$ cat src/rtl/pc_fetch_unit_if.sv
// pc_fetch_unit_if: control, redirect, instruction-memory and IF/ID signals of the fetch stage.
interface pc_fetch_unit_if;
  logic [31:0] jump_target;
  logic        jump_en;
  logic        jump_reg_en;
  logic [31:0] reg_target;
  logic        branch_en;
  logic [31:0] branch_offset;
  logic        stall;
  logic        flush;
  logic [31:0] imem_addr;
  logic [31:0] imem_data;
  logic [31:0] pc;
  logic [31:0] ifid_instruction;
  logic [31:0] ifid_pc_plus4;
  logic        ifid_valid;
  logic [15:0] squash_count;
  modport master (
    output jump_target, jump_en, jump_reg_en, reg_target, branch_en, branch_offset,
           stall, flush, imem_data,
    input  imem_addr, pc, ifid_instruction, ifid_pc_plus4, ifid_valid, squash_count
  );
  modport slave (
    input  jump_target, jump_en, jump_reg_en, reg_target, branch_en, branch_offset,
           stall, flush, imem_data,
    output imem_addr, pc, ifid_instruction, ifid_pc_plus4, ifid_valid, squash_count
  );
endinterface

$ cat src/rtl/pc_fetch_unit.sv
// pc_fetch_unit: program counter, next-PC selection and IF/ID register with bubble insertion.
module pc_fetch_unit #(
  parameter logic [31:0] RESET_PC = 32'h0000_0000,
  parameter logic [31:0] NOP_WORD = 32'h0000_0000
) (
  input logic         clk,
  input logic         rst,
  pc_fetch_unit_if.slave bus
);
  logic [31:0] pc, pc_plus4, next_pc, instr, ifid_pc4, jump_addr, branch_addr;
  logic [15:0] squash_count;
  logic        valid, take_jr, take_j, take_br, squash;
  // Redirects only come from a real instruction in ID; a bubble's enables are stale.
  always_comb begin
    pc_plus4    = pc + 32'd4;
    jump_addr   = (ifid_pc4 & 32'hF000_0000) | (bus.jump_target & 32'h0FFF_FFFF);
    branch_addr = ifid_pc4 + (bus.branch_offset << 2);
    take_jr     = valid & bus.jump_reg_en;
    take_j      = valid & bus.jump_en;
    take_br     = valid & bus.branch_en;
    squash      = take_jr | take_j | take_br | bus.flush;
    next_pc     = take_jr ? bus.reg_target :
                  take_j  ? jump_addr      :
                  take_br ? branch_addr    : pc_plus4;
  end
  always_ff @(posedge clk or posedge rst) begin
    if (rst) begin
      pc           <= RESET_PC;
      instr        <= NOP_WORD;
      ifid_pc4     <= 32'd0;
      valid        <= 1'b0;
      squash_count <= 16'd0;
    end else if (!bus.stall) begin
      pc           <= next_pc;
      instr        <= squash ? NOP_WORD : bus.imem_data;
      ifid_pc4     <= squash ? 32'd0 : pc_plus4;
      valid        <= !squash;
      squash_count <= (squash && squash_count != 16'hFFFF) ? squash_count + 16'd1 : squash_count;
    end
  end
  assign bus.imem_addr        = pc;
  assign bus.pc               = pc;
  assign bus.ifid_instruction = instr;
  assign bus.ifid_pc_plus4    = ifid_pc4;
  assign bus.ifid_valid       = valid;
  assign bus.squash_count     = squash_count;
endmodule

$ cat src/flat_wrapper.sv
// flat-port wrapper written by rule: the top's interface ports become plain ports
module pc_fetch_unit_flat 
#(
  parameter logic [31:0] RESET_PC = 32'h0000_0000,
  parameter logic [31:0] NOP_WORD = 32'h0000_0000
)
  (clk, rst, bus_jump_target, bus_jump_en, bus_jump_reg_en, bus_reg_target, bus_branch_en, bus_branch_offset, bus_stall, bus_flush, bus_imem_data, bus_imem_addr, bus_pc, bus_ifid_instruction, bus_ifid_pc_plus4, bus_ifid_valid, bus_squash_count);
  pc_fetch_unit_if bus_i ();
  input logic clk;
  input logic rst;
  input wire logic [$bits(bus_i.jump_target)-1:0] bus_jump_target;
  input wire logic [$bits(bus_i.jump_en)-1:0] bus_jump_en;
  input wire logic [$bits(bus_i.jump_reg_en)-1:0] bus_jump_reg_en;
  input wire logic [$bits(bus_i.reg_target)-1:0] bus_reg_target;
  input wire logic [$bits(bus_i.branch_en)-1:0] bus_branch_en;
  input wire logic [$bits(bus_i.branch_offset)-1:0] bus_branch_offset;
  input wire logic [$bits(bus_i.stall)-1:0] bus_stall;
  input wire logic [$bits(bus_i.flush)-1:0] bus_flush;
  input wire logic [$bits(bus_i.imem_data)-1:0] bus_imem_data;
  output wire logic [$bits(bus_i.imem_addr)-1:0] bus_imem_addr;
  output wire logic [$bits(bus_i.pc)-1:0] bus_pc;
  output wire logic [$bits(bus_i.ifid_instruction)-1:0] bus_ifid_instruction;
  output wire logic [$bits(bus_i.ifid_pc_plus4)-1:0] bus_ifid_pc_plus4;
  output wire logic [$bits(bus_i.ifid_valid)-1:0] bus_ifid_valid;
  output wire logic [$bits(bus_i.squash_count)-1:0] bus_squash_count;
  assign bus_i.jump_target = bus_jump_target;
  assign bus_i.jump_en = bus_jump_en;
  assign bus_i.jump_reg_en = bus_jump_reg_en;
  assign bus_i.reg_target = bus_reg_target;
  assign bus_i.branch_en = bus_branch_en;
  assign bus_i.branch_offset = bus_branch_offset;
  assign bus_i.stall = bus_stall;
  assign bus_i.flush = bus_flush;
  assign bus_i.imem_data = bus_imem_data;
  assign bus_imem_addr = bus_i.imem_addr;
  assign bus_pc = bus_i.pc;
  assign bus_ifid_instruction = bus_i.ifid_instruction;
  assign bus_ifid_pc_plus4 = bus_i.ifid_pc_plus4;
  assign bus_ifid_valid = bus_i.ifid_valid;
  assign bus_squash_count = bus_i.squash_count;
  pc_fetch_unit #(.RESET_PC(RESET_PC), .NOP_WORD(NOP_WORD)) u_core (.clk(clk), .rst(rst), .bus(bus_i));
endmodule
$ cat config.mk
export PLATFORM = asap7
export DESIGN_NAME = pc_fetch_unit_flat
export DESIGN_NICKNAME = d
export VERILOG_FILES = /design/src/rtl/pc_fetch_unit_if.sv /design/src/rtl/pc_fetch_unit.sv /design/src/flat_wrapper.sv
export SDC_FILE = /design/constraint.sdc
export NUM_CORES = 1
export LEC_CHECK = 0
export BUFFER_PORTS_ARGS = -buffer_cell BUFx2_ASAP7_75t_R
export CORE_MARGIN = 1
export CORE_UTILIZATION = 45
export CORNER = TC
export CTS_BUF_LIST = BUFx8_ASAP7_75t_R
export CTS_CLUSTER_DIAMETER = 8
export DETAILED_ROUTE_END_ITERATION = 10
export GPL_TIMING_DRIVEN = 0
export PLACE_DENSITY = 0.7
export SYNTH_ARGS = -nofsm -noshare
export SYNTH_HDL_FRONTEND = slang
export SYNTH_SLANG_ARGS = --single-unit
$ cat constraint.sdc
# times in ps, capacitances in fF
create_clock -name clk -period 1390 [get_ports clk]
set_input_delay 347.5 -clock clk [delete_from_list [all_inputs] [get_ports clk]]
set_output_delay 347.5 -clock clk [all_outputs]
set_load 1 [all_outputs]
==> results of run 1 <==
[Yosys cell counts, types with 3 or more instances]
| master | instances |
|---|---|
| AO32x1 | 74 |
| AO31x2 | 3 |
| INVx1 | 142 |
| AND4x1 | 3 |
| XNOR2x2 | 68 |
| OR4x1 | 10 |
| OA31x2 | 3 |
| AO221x1 | 18 |
| OAI21x1 | 22 |
| NAND2x1 | 28 |
| AND3x1 | 26 |
| OR3x1 | 36 |
| BUFx2 | 74 |
| AOI211x1 | 4 |
| AOI21x1 | 3 |
| OR5x1 | 4 |
| AND2x2 | 75 |
| MAJx2 | 17 |
| DFFASRHQNx1 | 113 |
| OA22x2 | 3 |
| XOR2x2 | 11 |
| AO22x1 | 8 |
| AO21x1 | 77 |
| NOR2x1 | 8 |
| OR2x2 | 24 |
| OA211x2 | 40 |
| OA21x2 | 22 |
[power by group]
group / switching (mW) / internal [mW] / leakage [nW]
Sequential: 0.0146 / 0.0937 / 18.3
Combinational: 0.0785 / 0.0907 / 90.4
Clock: 0.0472 / 0.0470 / 5.68
Total: 0.140 / 0.231 / 114
[critical path, delay by kind of cell]
| family | cells | cell delay, ps |
|---|---|---|
| xor+xnor | 1 | 38 |
| simple gates | 1 | 24 |
| compound gates | 6 | 171 |
| buf+inv | 1 | 16 |
| fa+ha+maj | 3 | 99 |
[area by class of cell]
cell class / count / area [um2] / area share (%)
clock buffers: 17 / 2.97 / 1.92
clock inverters: 14 / 1.55 / 0.997
well taps: 120 / 3.50 / 2.26
repair buffers: 274 / 20.7 / 13.4
inverters: 142 / 6.24 / 4.03
multi-input cells: 595 / 66.7 / 43.0
plain buffers: 75 / 5.54 / 3.58
flip-flops and latches: 113 / 42.8 / 27.6
tie cells: 113 / 4.94 / 3.19
[metrics by stage]
step | instances | hold slack (ps)
2_1_floorplan | 1038 | 56.6
3_3_place_gp | 1430 | 59.7
3_5_place_dp | 1432 | 59.1
4_1_cts | 1463 | 59.7
5_1_grt | 1463 | 61.0
6_report | 1463 | 59.8
[registers in the layout, indices dropped and copies added, names as in the netlist]
name / flops
u_core.bus.imem_addr: 32
u_core.bus.ifid_pc_plus4: 32
u_core.bus.ifid_instruction: 32
u_core.bus.ifid_valid: 1
u_core.bus.squash_count: 16
[cell families (layout without fill, tap and decap cells)]
family | count (synthesis) | in the layout
AOI/OAI and AO/OA | 281 | 281
buffers and inverters | 217 | 522
and+or+nand+nor | 215 | 215
DFF | 113 | 113
xor gates and xnor gates | 81 | 81
adders and majority gates | 18 | 18
other | 1 | 113
[worst min path at each step]
| stage | startpoint | end | slack (ps) | depth (start not counted) |
|---|---|---|---|---|
| global placement | u_core.bus.squash_count[15] | u_core.bus.squash_count[15] | 60 | 1 |
| detailed placement | u_core.bus.squash_count[15] | u_core.bus.squash_count[15] | 59 | 1 |
| CTS | u_core.bus.squash_count[15] | u_core.bus.squash_count[15] | 60 | 1 |
| global route | u_core.bus.squash_count[15] | u_core.bus.squash_count[15] | 61 | 1 |
| finish | u_core.bus.squash_count[15] | u_core.bus.squash_count[15] | 60 | 1 |
| floorplan | u_core.bus.squash_count[15] | u_core.bus.squash_count[15] | 57 | 1 |
[routing by layer]
metal / global-route usage (%) / vias up / wire length [um]
M6: 0 / 0 / 0
M4: 7.11 / 171 / 593
M5: 3.68 / 0 / 138
M1: - / 3912 / -
M2: 27.9 / 5981 / 1280
M7: 0 / - / 0
M3: 25.8 / 940 / 1770
==> run_results.csv, run 1 <==
group,metric,value,unit
status,status,"completed",
pwr,ir_drop,0.887,mV
cells_and_area,fin_nets,1467,
drt,first_pass_iters,4,
floorplanning,ios,280,
placed_design,io_buffers,272,
placed_design,dp_hpwl,2950,um
clock_network,cts_resized,0,
clock_network,htree_num_levels,4,
timing,finalSetupViolCount,0,
cells_and_area,n_fill_cell,1593,
worst_setup_path,crit_path_start,"bus_branch_offset[0]",
cells_and_area,final_common_cell,"BUFx2",
global_routing,overflow,0,
synth,synth_compound_area_share,26.4,%
synth,synth_comb_area_leader,"compound AO/OA/AOI/OAI gates",
synth,synth_xor_area_share,10.7,%
pwr,p_leak,114,nW
clock_network,cts_buffers,17,
clock_network,cts_tree,"built",
cells_and_area,syn_to_final_growth,27.7,%
drt,wl,3790,um
timing,tightest_slew,119,ps
worst_setup_path,crit_type,"input pin to flop",
cells_and_area,final_cell_mix,"BUFx2 (346), INVx1 (141), DFFASRHQNx1 (113), TIEHIx1 (113), AO21x1 (77)",
worst_setup_path,rr_startpoint,"u_core.bus.imem_addr[2]",
global_routing,grt_pass1_wl,5540,um
synth,synth_area,121,um2
clock_network,insertion_delay,65,ps
timing,fin_crit,657,ps
drt,drt_iter0_drc,272,
worst_setup_path,arrival,700,ps
timing,slew_headroom,62.8,%
pwr,power,0.372,mW
worst_setup_path,end_kind,"flop",
clock_network,cts_hold_buf,0,
timing,finalHoldViolCount,0,
worst_setup_path,r2r_end,"u_core.bus.imem_addr[25]",
floorplanning,dieHeight,18.4,um
global_routing,grt_util_all_layers,13.1,%
synth,synth.distinct_cells,35,
drt,drcViolationCount,0,
cells_and_area,layout-drive-gt1-share,48.3,%
worst_setup_path,reg2reg_depth,11,
drt,ant_nets,0,
timing,fin_ws,733,ps
worst_setup_path,crit_end,"u_core.bus.imem_addr[30]",
timing,finalMaxSlewViolations,0,
drt,post_drt_wl_per_cell,2.59,um
timing,fmax,1520,MHz
clock_network,clk_path_buf_depth,2,
cells_and_area,utilization,58.5,%
floorplanning,start_util,45.8,%
hold_path,hold_class,"flop to flop",
synth,seq_area_frac_synth,35.3,%
floorplanning,die_area,339,um2
worst_setup_path,slowest_delay,42,ps
cells_and_area,stdcell_area,155,um2
flow_run,cap_violations,0,
synth,synth_area_leaders,"DFFASRHQNx1 (35%), XNOR2x2 (9.0%), AO32x1 (7.1%), AO21x1 (5.6%), AND2x2 (5.4%)",
clock_network,cts_setup_buffers,0,
timing,fin_skew,4.96,ps
cells_and_area,num_antenna_cells,0,
timing,rsz0062_at_grt,"no",
worst_setup_path,startpoint_type,"input pin",
global_routing,grt_pass1_vias,10100,
synth,synthAdderAreaFrac,2.01,%
worst_setup_path,r2r_slack,900,ps
clock_network,cts_sinks,113,
floorplanning,core_area,265,um2
clock_network,clk_pin_slew,16,ps
synth,synth-simple-area-share,15.8,%
drt,dr_total_vias,11000,
synth,async_reset_ff_share,100,%
clock_network,root_buffer,"BUFx8",
floorplanning,rows,60,
placed_design,gp_congestion,0.633,
synth,dominantRegCellSynth,"DFFASRHQNx1",
synth,synth.avg_cell_area,0.131,um2
timing,finalSetupTns,0,ps
synth,synthCells,926,
placed_design,dpl_cell_area,150,um2
pwr,powerDensity,2400,mW/mm2
global_routing,grt_max_degree,41,
worst_setup_path,critPathMaxFanout,4,
synth,synth_top_cell_by_area,"DFFASRHQNx1",
worst_setup_path,cpMaxStageDelayCell,"AO221x1",
floorplanning,die_w,18.4,um
synth,synth_top_area_share,35.3,%
timing,fin_crit_sh,47.3,%
placed_design,post-place-ws,667,ps
synth,ys_warn_count,1,
drt,viasPerCell,7.52,
worst_setup_path,crit_path_cell_trace,"BUFx2 > AND2x2 > FAx1 > MAJx2 > MAJx2 > OAI21x1 > AO31x2 > AO221x1 > AO21x1 > XNOR2x2 > OAI21x1 > AO221x1",
synth,ys_seq_elements,113,
worst_setup_path,crit_required,1433,ps
Note: power is estimated with default switching activity, not from simulation.
==> run 2: changes to the inputs <==
Settings changed: PLACE_DENSITY 0.7 to 0.72.
Clock period 1390 ps to 570 ps, I/O delays scaled along.
==> run 2 against run 1 <==
Compared with the run above: utilization about the same; register-to-register slack worse by 820 ps; worst setup slack worse by 660 ps; routed wire length down 0.66%; first-iteration DRC count up 18%; sequential power up 140%; global-route usage down 0.072 points; final area about the same; combinational power up 140%; die area unchanged; sequential cell count unchanged; critical path depth down 1; largest cell class unchanged; highest routed layer unchanged.
==> run_results.csv, run 2 (synthesized netlist as in run 1, its figures left out) <==
group,metric,value,unit
status,status,"completed",
timing,finalHoldViolCount,0,
cells_and_area,layout-drive-gt1-share,48.3,%
drt,wl_m2,1240,um
drt,wl,3760,um
drt,viasPerCell,7.57,
drt,dr_total_vias,11100,
worst_setup_path,crit_type,"flop to flop",
pwr,power,0.907,mW
drt,ant_nets,0,
cells_and_area,fin_nets,1468,
pwr,ir_drop,1.98,mV
drt,drt_iter0_drc,320,
clock_network,cts_sinks,113,
placed_design,io_buffers,272,
flow_run,cap_violations,0,
cells_and_area,num_antenna_cells,0,
cells_and_area,stdcell_area,155,um2
worst_setup_path,critPathMaxFanout,9,
placed_design,dp_cells,1433,
timing,finalMaxSlewViolations,0,
timing,fin_skew,5.25,ps
cells_and_area,fin_cells,1464,
global_routing,overflow,0,
clock_network,root_buffer,"BUFx8",
timing,slew_headroom,71.7,%
drt,first_pass_iters,4,
worst_setup_path,arrival,551,ps
floorplanning,core_area,265,um2
drt,dr_wl_m3,1750,um
clock_network,cts_setup_buffers,0,
floorplanning,start_util,45.8,%
floorplanning,ios,280,
timing,fin_ws,74.9,ps
floorplanning,dieHeight,18.4,um
cells_and_area,final_cell_mix,"BUFx2 (346), INVx1 (141), DFFASRHQNx1 (113), TIEHIx1 (113), AO21x1 (77)",
worst_setup_path,startpoint_type,"flop",
placed_design,post-place-ws,56.2,ps
global_routing,grt_max_degree,36,
timing,fin_crit,495,ps
drt,post_drt_wl_per_cell,2.57,um
pwr,powerDensity,5850,mW/mm2
clock_network,clk_pin_slew,17,ps
timing,holdWs,59.6,ps
floorplanning,die_w,18.4,um
drt,drcViolationCount,0,
global_routing,grt_pass1_wl,5560,um
cells_and_area,syn_to_final_growth,27.8,%
timing,rsz0062_at_grt,"no",
timing,fin_crit_sh,86.9,%
floorplanning,die_area,339,um2
clock_network,insertion_delay,64,ps
timing,finalSetupTns,0,ps
worst_setup_path,end_kind,"flop",
clock_network,clk_path_buf_depth,2,
global_routing,grt_pass1_vias,10200,
hold_path,hold_path_depth,1,
timing,tightest_slew,90.4,ps
timing,fmax,2020,MHz
drt,dr_wl_m4,610,um
worst_setup_path,crit_required,626,ps
worst_setup_path,reg2reg_depth,11,
hold_path,hold_class,"flop to flop",
placed_design,gp_congestion,0.633,
clock_network,htree_num_levels,4,
cells_and_area,utilization,58.5,%
floorplanning,rows,60,
clock_network,cts_hold_buf,0,
clock_network,cts_tree,"built",
clock_network,cts_resized,0,
clock_network,cts_buffers,17,
timing,finalSetupViolCount,0,
cells_and_area,final_common_cell,"BUFx2",
placed_design,dp_hpwl,2960,um
placed_design,dpl_cell_area,151,um2
pwr,p_leak,115,nW
global_routing,grt_util_all_layers,13.0,%
## run 2: cell types whose count changed in the layout (fill, tap and decap cells not counted), sizes merged
cell,previous run,this run
BUF,366,367
## run 2: report_power, final
part / total, mW / switching, mW / internal [mW]
sequential: 0.264 / 0.0357 / 0.228
clock: 0.230 / 0.116 / 0.114
combinational: 0.413 / 0.192 / 0.221
total: 0.907 / 0.343 / 0.564
## run 2: worst max-delay path: stages, from the launching register on
cell         delay [ps]
DFFASRHQNx1          78
OR5x1                61
OR4x1                47
BUFx6f               26
OR3x1                40
OR2x2                32
OR3x1                45
OR3x1                41
XNOR2x1              26
AO221x1              31
AO21x1               23
OA211x2              35
## run 2: final timing paths
check / slack [ps] / end / from
max: 75 / u_core.bus.imem_addr[25] / u_core.bus.imem_addr[2]
min: 60 / u_core.bus.squash_count[15] / u_core.bus.squash_count[15]
max reg2reg: 75 / u_core.bus.imem_addr[25] / u_core.bus.imem_addr[2]
min reg2reg: 60 / u_core.bus.squash_count[15] / u_core.bus.squash_count[15]
max in group asynchronous: 373 / u_core.bus.ifid_pc_plus4[21] / rst
min in group asynchronous: 93 / u_core.bus.ifid_instruction[5] / rst
## run 2: metal layers
layer	track usage [%]	vias to the layer above	share of wire, %
M7	0	-	0
M6	0	0	0
M5	3.59	0	4.2
M4	6.58	194	16
M3	25.6	1007	47
M2	28.4	5970	33
M1	-	3915	-
## run 2: final cells by class
class	count	area (um2)
Timing Repair Buffer	275	20.8
Buffer	75	5.54
Tie cell	113	4.94
Tap cell	120	3.50
Clock inverter	14	1.55
Clock buffer	17	2.97
Sequential cell	113	42.8
Multi-Input combinational cell	595	66.7
Inverter	142	6.24
Fill cell	1486	110
==> run 3: changes to the inputs <==
Settings changed: CTS_BUF_LIST BUFx8_ASAP7_75t_R to BUFx4_ASAP7_75t_R.
==> run 3 against run 2 <==
Compared with the run above: routed wire length shrank 0.16%; worst setup slack lost 1.4 ps; critical path type unchanged; register-to-register slack is essentially flat; power shrank 5.9%; worst hold slack worse by 0.42 ps; clock power shrank 23%; final area decreased by 0.80%; sequential share of layout area grew 0.22 points; clock-buffer cell count unchanged; largest cell class unchanged.
==> run_results.csv, run 3 (synthesized netlist as in run 1, its figures left out) <==
group,metric,value,unit
cells_and_area,syn_to_final_growth,26.8,%
drt,drt_iter0_drc,358,
cells_and_area,final_common_cell,"BUFx2",
worst_setup_path,path_depth,11,
pwr,ir_drop,1.91,mV
pwr,powerDensity,5550,mW/mm2
drt,drcViolationCount,0,
worst_setup_path,r2r_slack,74,ps
clock_network,clk_pin_slew,26,ps
worst_setup_path,crit_end,"u_core.bus.imem_addr[25]",
clock_network,htree_num_levels,4,
timing,slew_headroom,71.6,%
timing,finalMaxSlewViolations,0,
cells_and_area,fin_cells,1464,
floorplanning,rows,60,
worst_setup_path,crit_top_cell,"OR3x1",
timing,finalSetupViolCount,0,
floorplanning,die_area,339,um2
clock_network,clk_path_buf_depth,2,
placed_design,post-place-ws,56.2,ps
cells_and_area,fin_nets,1468,
timing,fmax,2010,MHz
placed_design,io_buffers,272,
worst_setup_path,slowest_delay,80,ps
timing,tightest_slew,90.7,ps
cells_and_area,stdcell_area,154,um2
timing,finalHoldViolCount,0,
worst_setup_path,crit_path_cell_trace,"OR5x1 > OR4x1 > BUFx6f > OR3x1 > OR2x2 > OR3x1 > OR3x1 > XNOR2x1 > AO221x1 > AO21x1 > OA211x2",
clock_network,cts_sinks,113,
global_routing,grt_util_all_layers,13.0,%
drt,wl,3760,um
placed_design,dp_cells,1433,
worst_setup_path,r2r_end,"u_core.bus.imem_addr[25]",
floorplanning,ios,280,
cells_and_area,layout-drive-gt1-share,48.3,%
status,status,"completed",
global_routing,grt_max_degree,36,
placed_design,dpl_cell_area,151,um2
worst_setup_path,crit_path_start,"u_core.bus.imem_addr[2]",
worst_setup_path,end_kind,"flop",
worst_setup_path,rr_startpoint,"u_core.bus.imem_addr[2]",
drt,viasPerCell,7.58,
clock_network,cts_hold_buf,0,
floorplanning,start_util,45.8,%
worst_setup_path,crit_required,639,ps
floorplanning,dieHeight,18.4,um
placed_design,dp_hpwl,2960,um
worst_setup_path,crit_buf_inv,1,
cells_and_area,num_antenna_cells,0,
worst_setup_path,startpoint_type,"flop",
global_routing,overflow,0,
timing,finalSetupTns,0,ps
timing,fin_crit_sh,87.1,%
timing,fin_crit,496,ps
clock_network,cts_setup_buffers,0,
worst_setup_path,critPathMaxFanout,9,
worst_setup_path,path_delay_family,"simple AND/OR/NAND/NOR gates",
placed_design,gp_congestion,0.633,
clock_network,insertion_delay,76,ps
drt,dr_total_vias,11100,
clock_network,cts_buffers,17,
flow_run,cap_violations,0,
clock_network,root_buffer,"BUFx4",
timing,rsz0062_at_grt,"no",
clock_network,cts_resized,0,
drt,first_pass_iters,4,
global_routing,grt_pass1_vias,10200,
worst_setup_path,crit_type,"flop to flop",
pwr,power,0.853,mW
timing,fin_ws,73.5,ps
pwr,p_leak,112,nW
worst_setup_path,reg2reg_depth,11,
worst_setup_path,arrival,566,ps
hold_path,hold_class,"flop to flop",
floorplanning,core_area,265,um2
clock_network,cts_tree,"built",
timing,fin_skew,6.02,ps
global_routing,grt_pass1_wl,5560,um
floorplanning,die_w,18.4,um
cells_and_area,final_cell_mix,"BUFx2 (346), INVx1 (141), DFFASRHQNx1 (113), TIEHIx1 (113), AO21x1 (77)",
drt,post_drt_wl_per_cell,2.57,um
drt,ant_nets,0,
worst_setup_path,cpMaxStageDelayCell,"DFFASRHQNx1",
[run 3: cell count changes in the layout (fill, tap and decap cells not counted)]
| cell | previous run | this run |
|---|---|---|
| BUFx4 | 0 | 17 |
| BUFx8 | 17 | 0 |
[run 3: through the flow]
stage          util [%]  hold WS, ps
3_5_place_dp       56.8         59.3
2_1_floorplan         -         56.6
4_1_cts            58.0         59.5
5_1_grt            58.0         61.4
3_3_place_gp       56.4         59.1
6_report           58.0         59.2
[run 3: cell type report]
class	instances	area, um2
repair buffers	275	20.8
flip-flops and latches	113	42.8
well taps	120	3.50
fillers	1500	111
inverters	142	6.24
clock inverters	14	1.55
tie cells	113	4.94
plain buffers	75	5.54
multi-input cells	595	66.7
clock buffers	17	1.74
[run 3: per-layer routing]
metal | share of wire (%) | wire [um] | track usage (%) | vias to the layer above
M7 | 0 | 0 | 0 | -
M6 | 0 | 0 | 0 | 0
M5 | 4.2 | 159 | 3.55 | 0
M4 | 16 | 605 | 6.71 | 176
M3 | 47 | 1750 | 25.6 | 1031
M2 | 33 | 1240 | 28.2 | 5972
M1 | - | - | - | 3915
[run 3: how the worst min path moves through the flow]
stage | startpoint | endpoint | slack, ps | depth (start not counted)
finish | u_core.bus.squash_count[15] | u_core.bus.squash_count[15] | 59 | 1
global route | u_core.bus.squash_count[15] | u_core.bus.squash_count[15] | 61 | 1
CTS | u_core.bus.squash_count[15] | u_core.bus.squash_count[15] | 59 | 1
detailed placement | u_core.bus.squash_count[15] | u_core.bus.squash_count[15] | 59 | 1
global placement | u_core.bus.squash_count[15] | u_core.bus.squash_count[15] | 59 | 1
floorplan | u_core.bus.squash_count[15] | u_core.bus.squash_count[15] | 57 | 1
[run 3: power breakdown]
group	internal (mW)	leakage (nW)	total [mW]	switching (mW)
combinational	0.221	90.5	0.413	0.191
sequential	0.227	18.3	0.263	0.0358
clock	0.0669	3.66	0.178	0.111
total	0.515	112	0.853	0.338
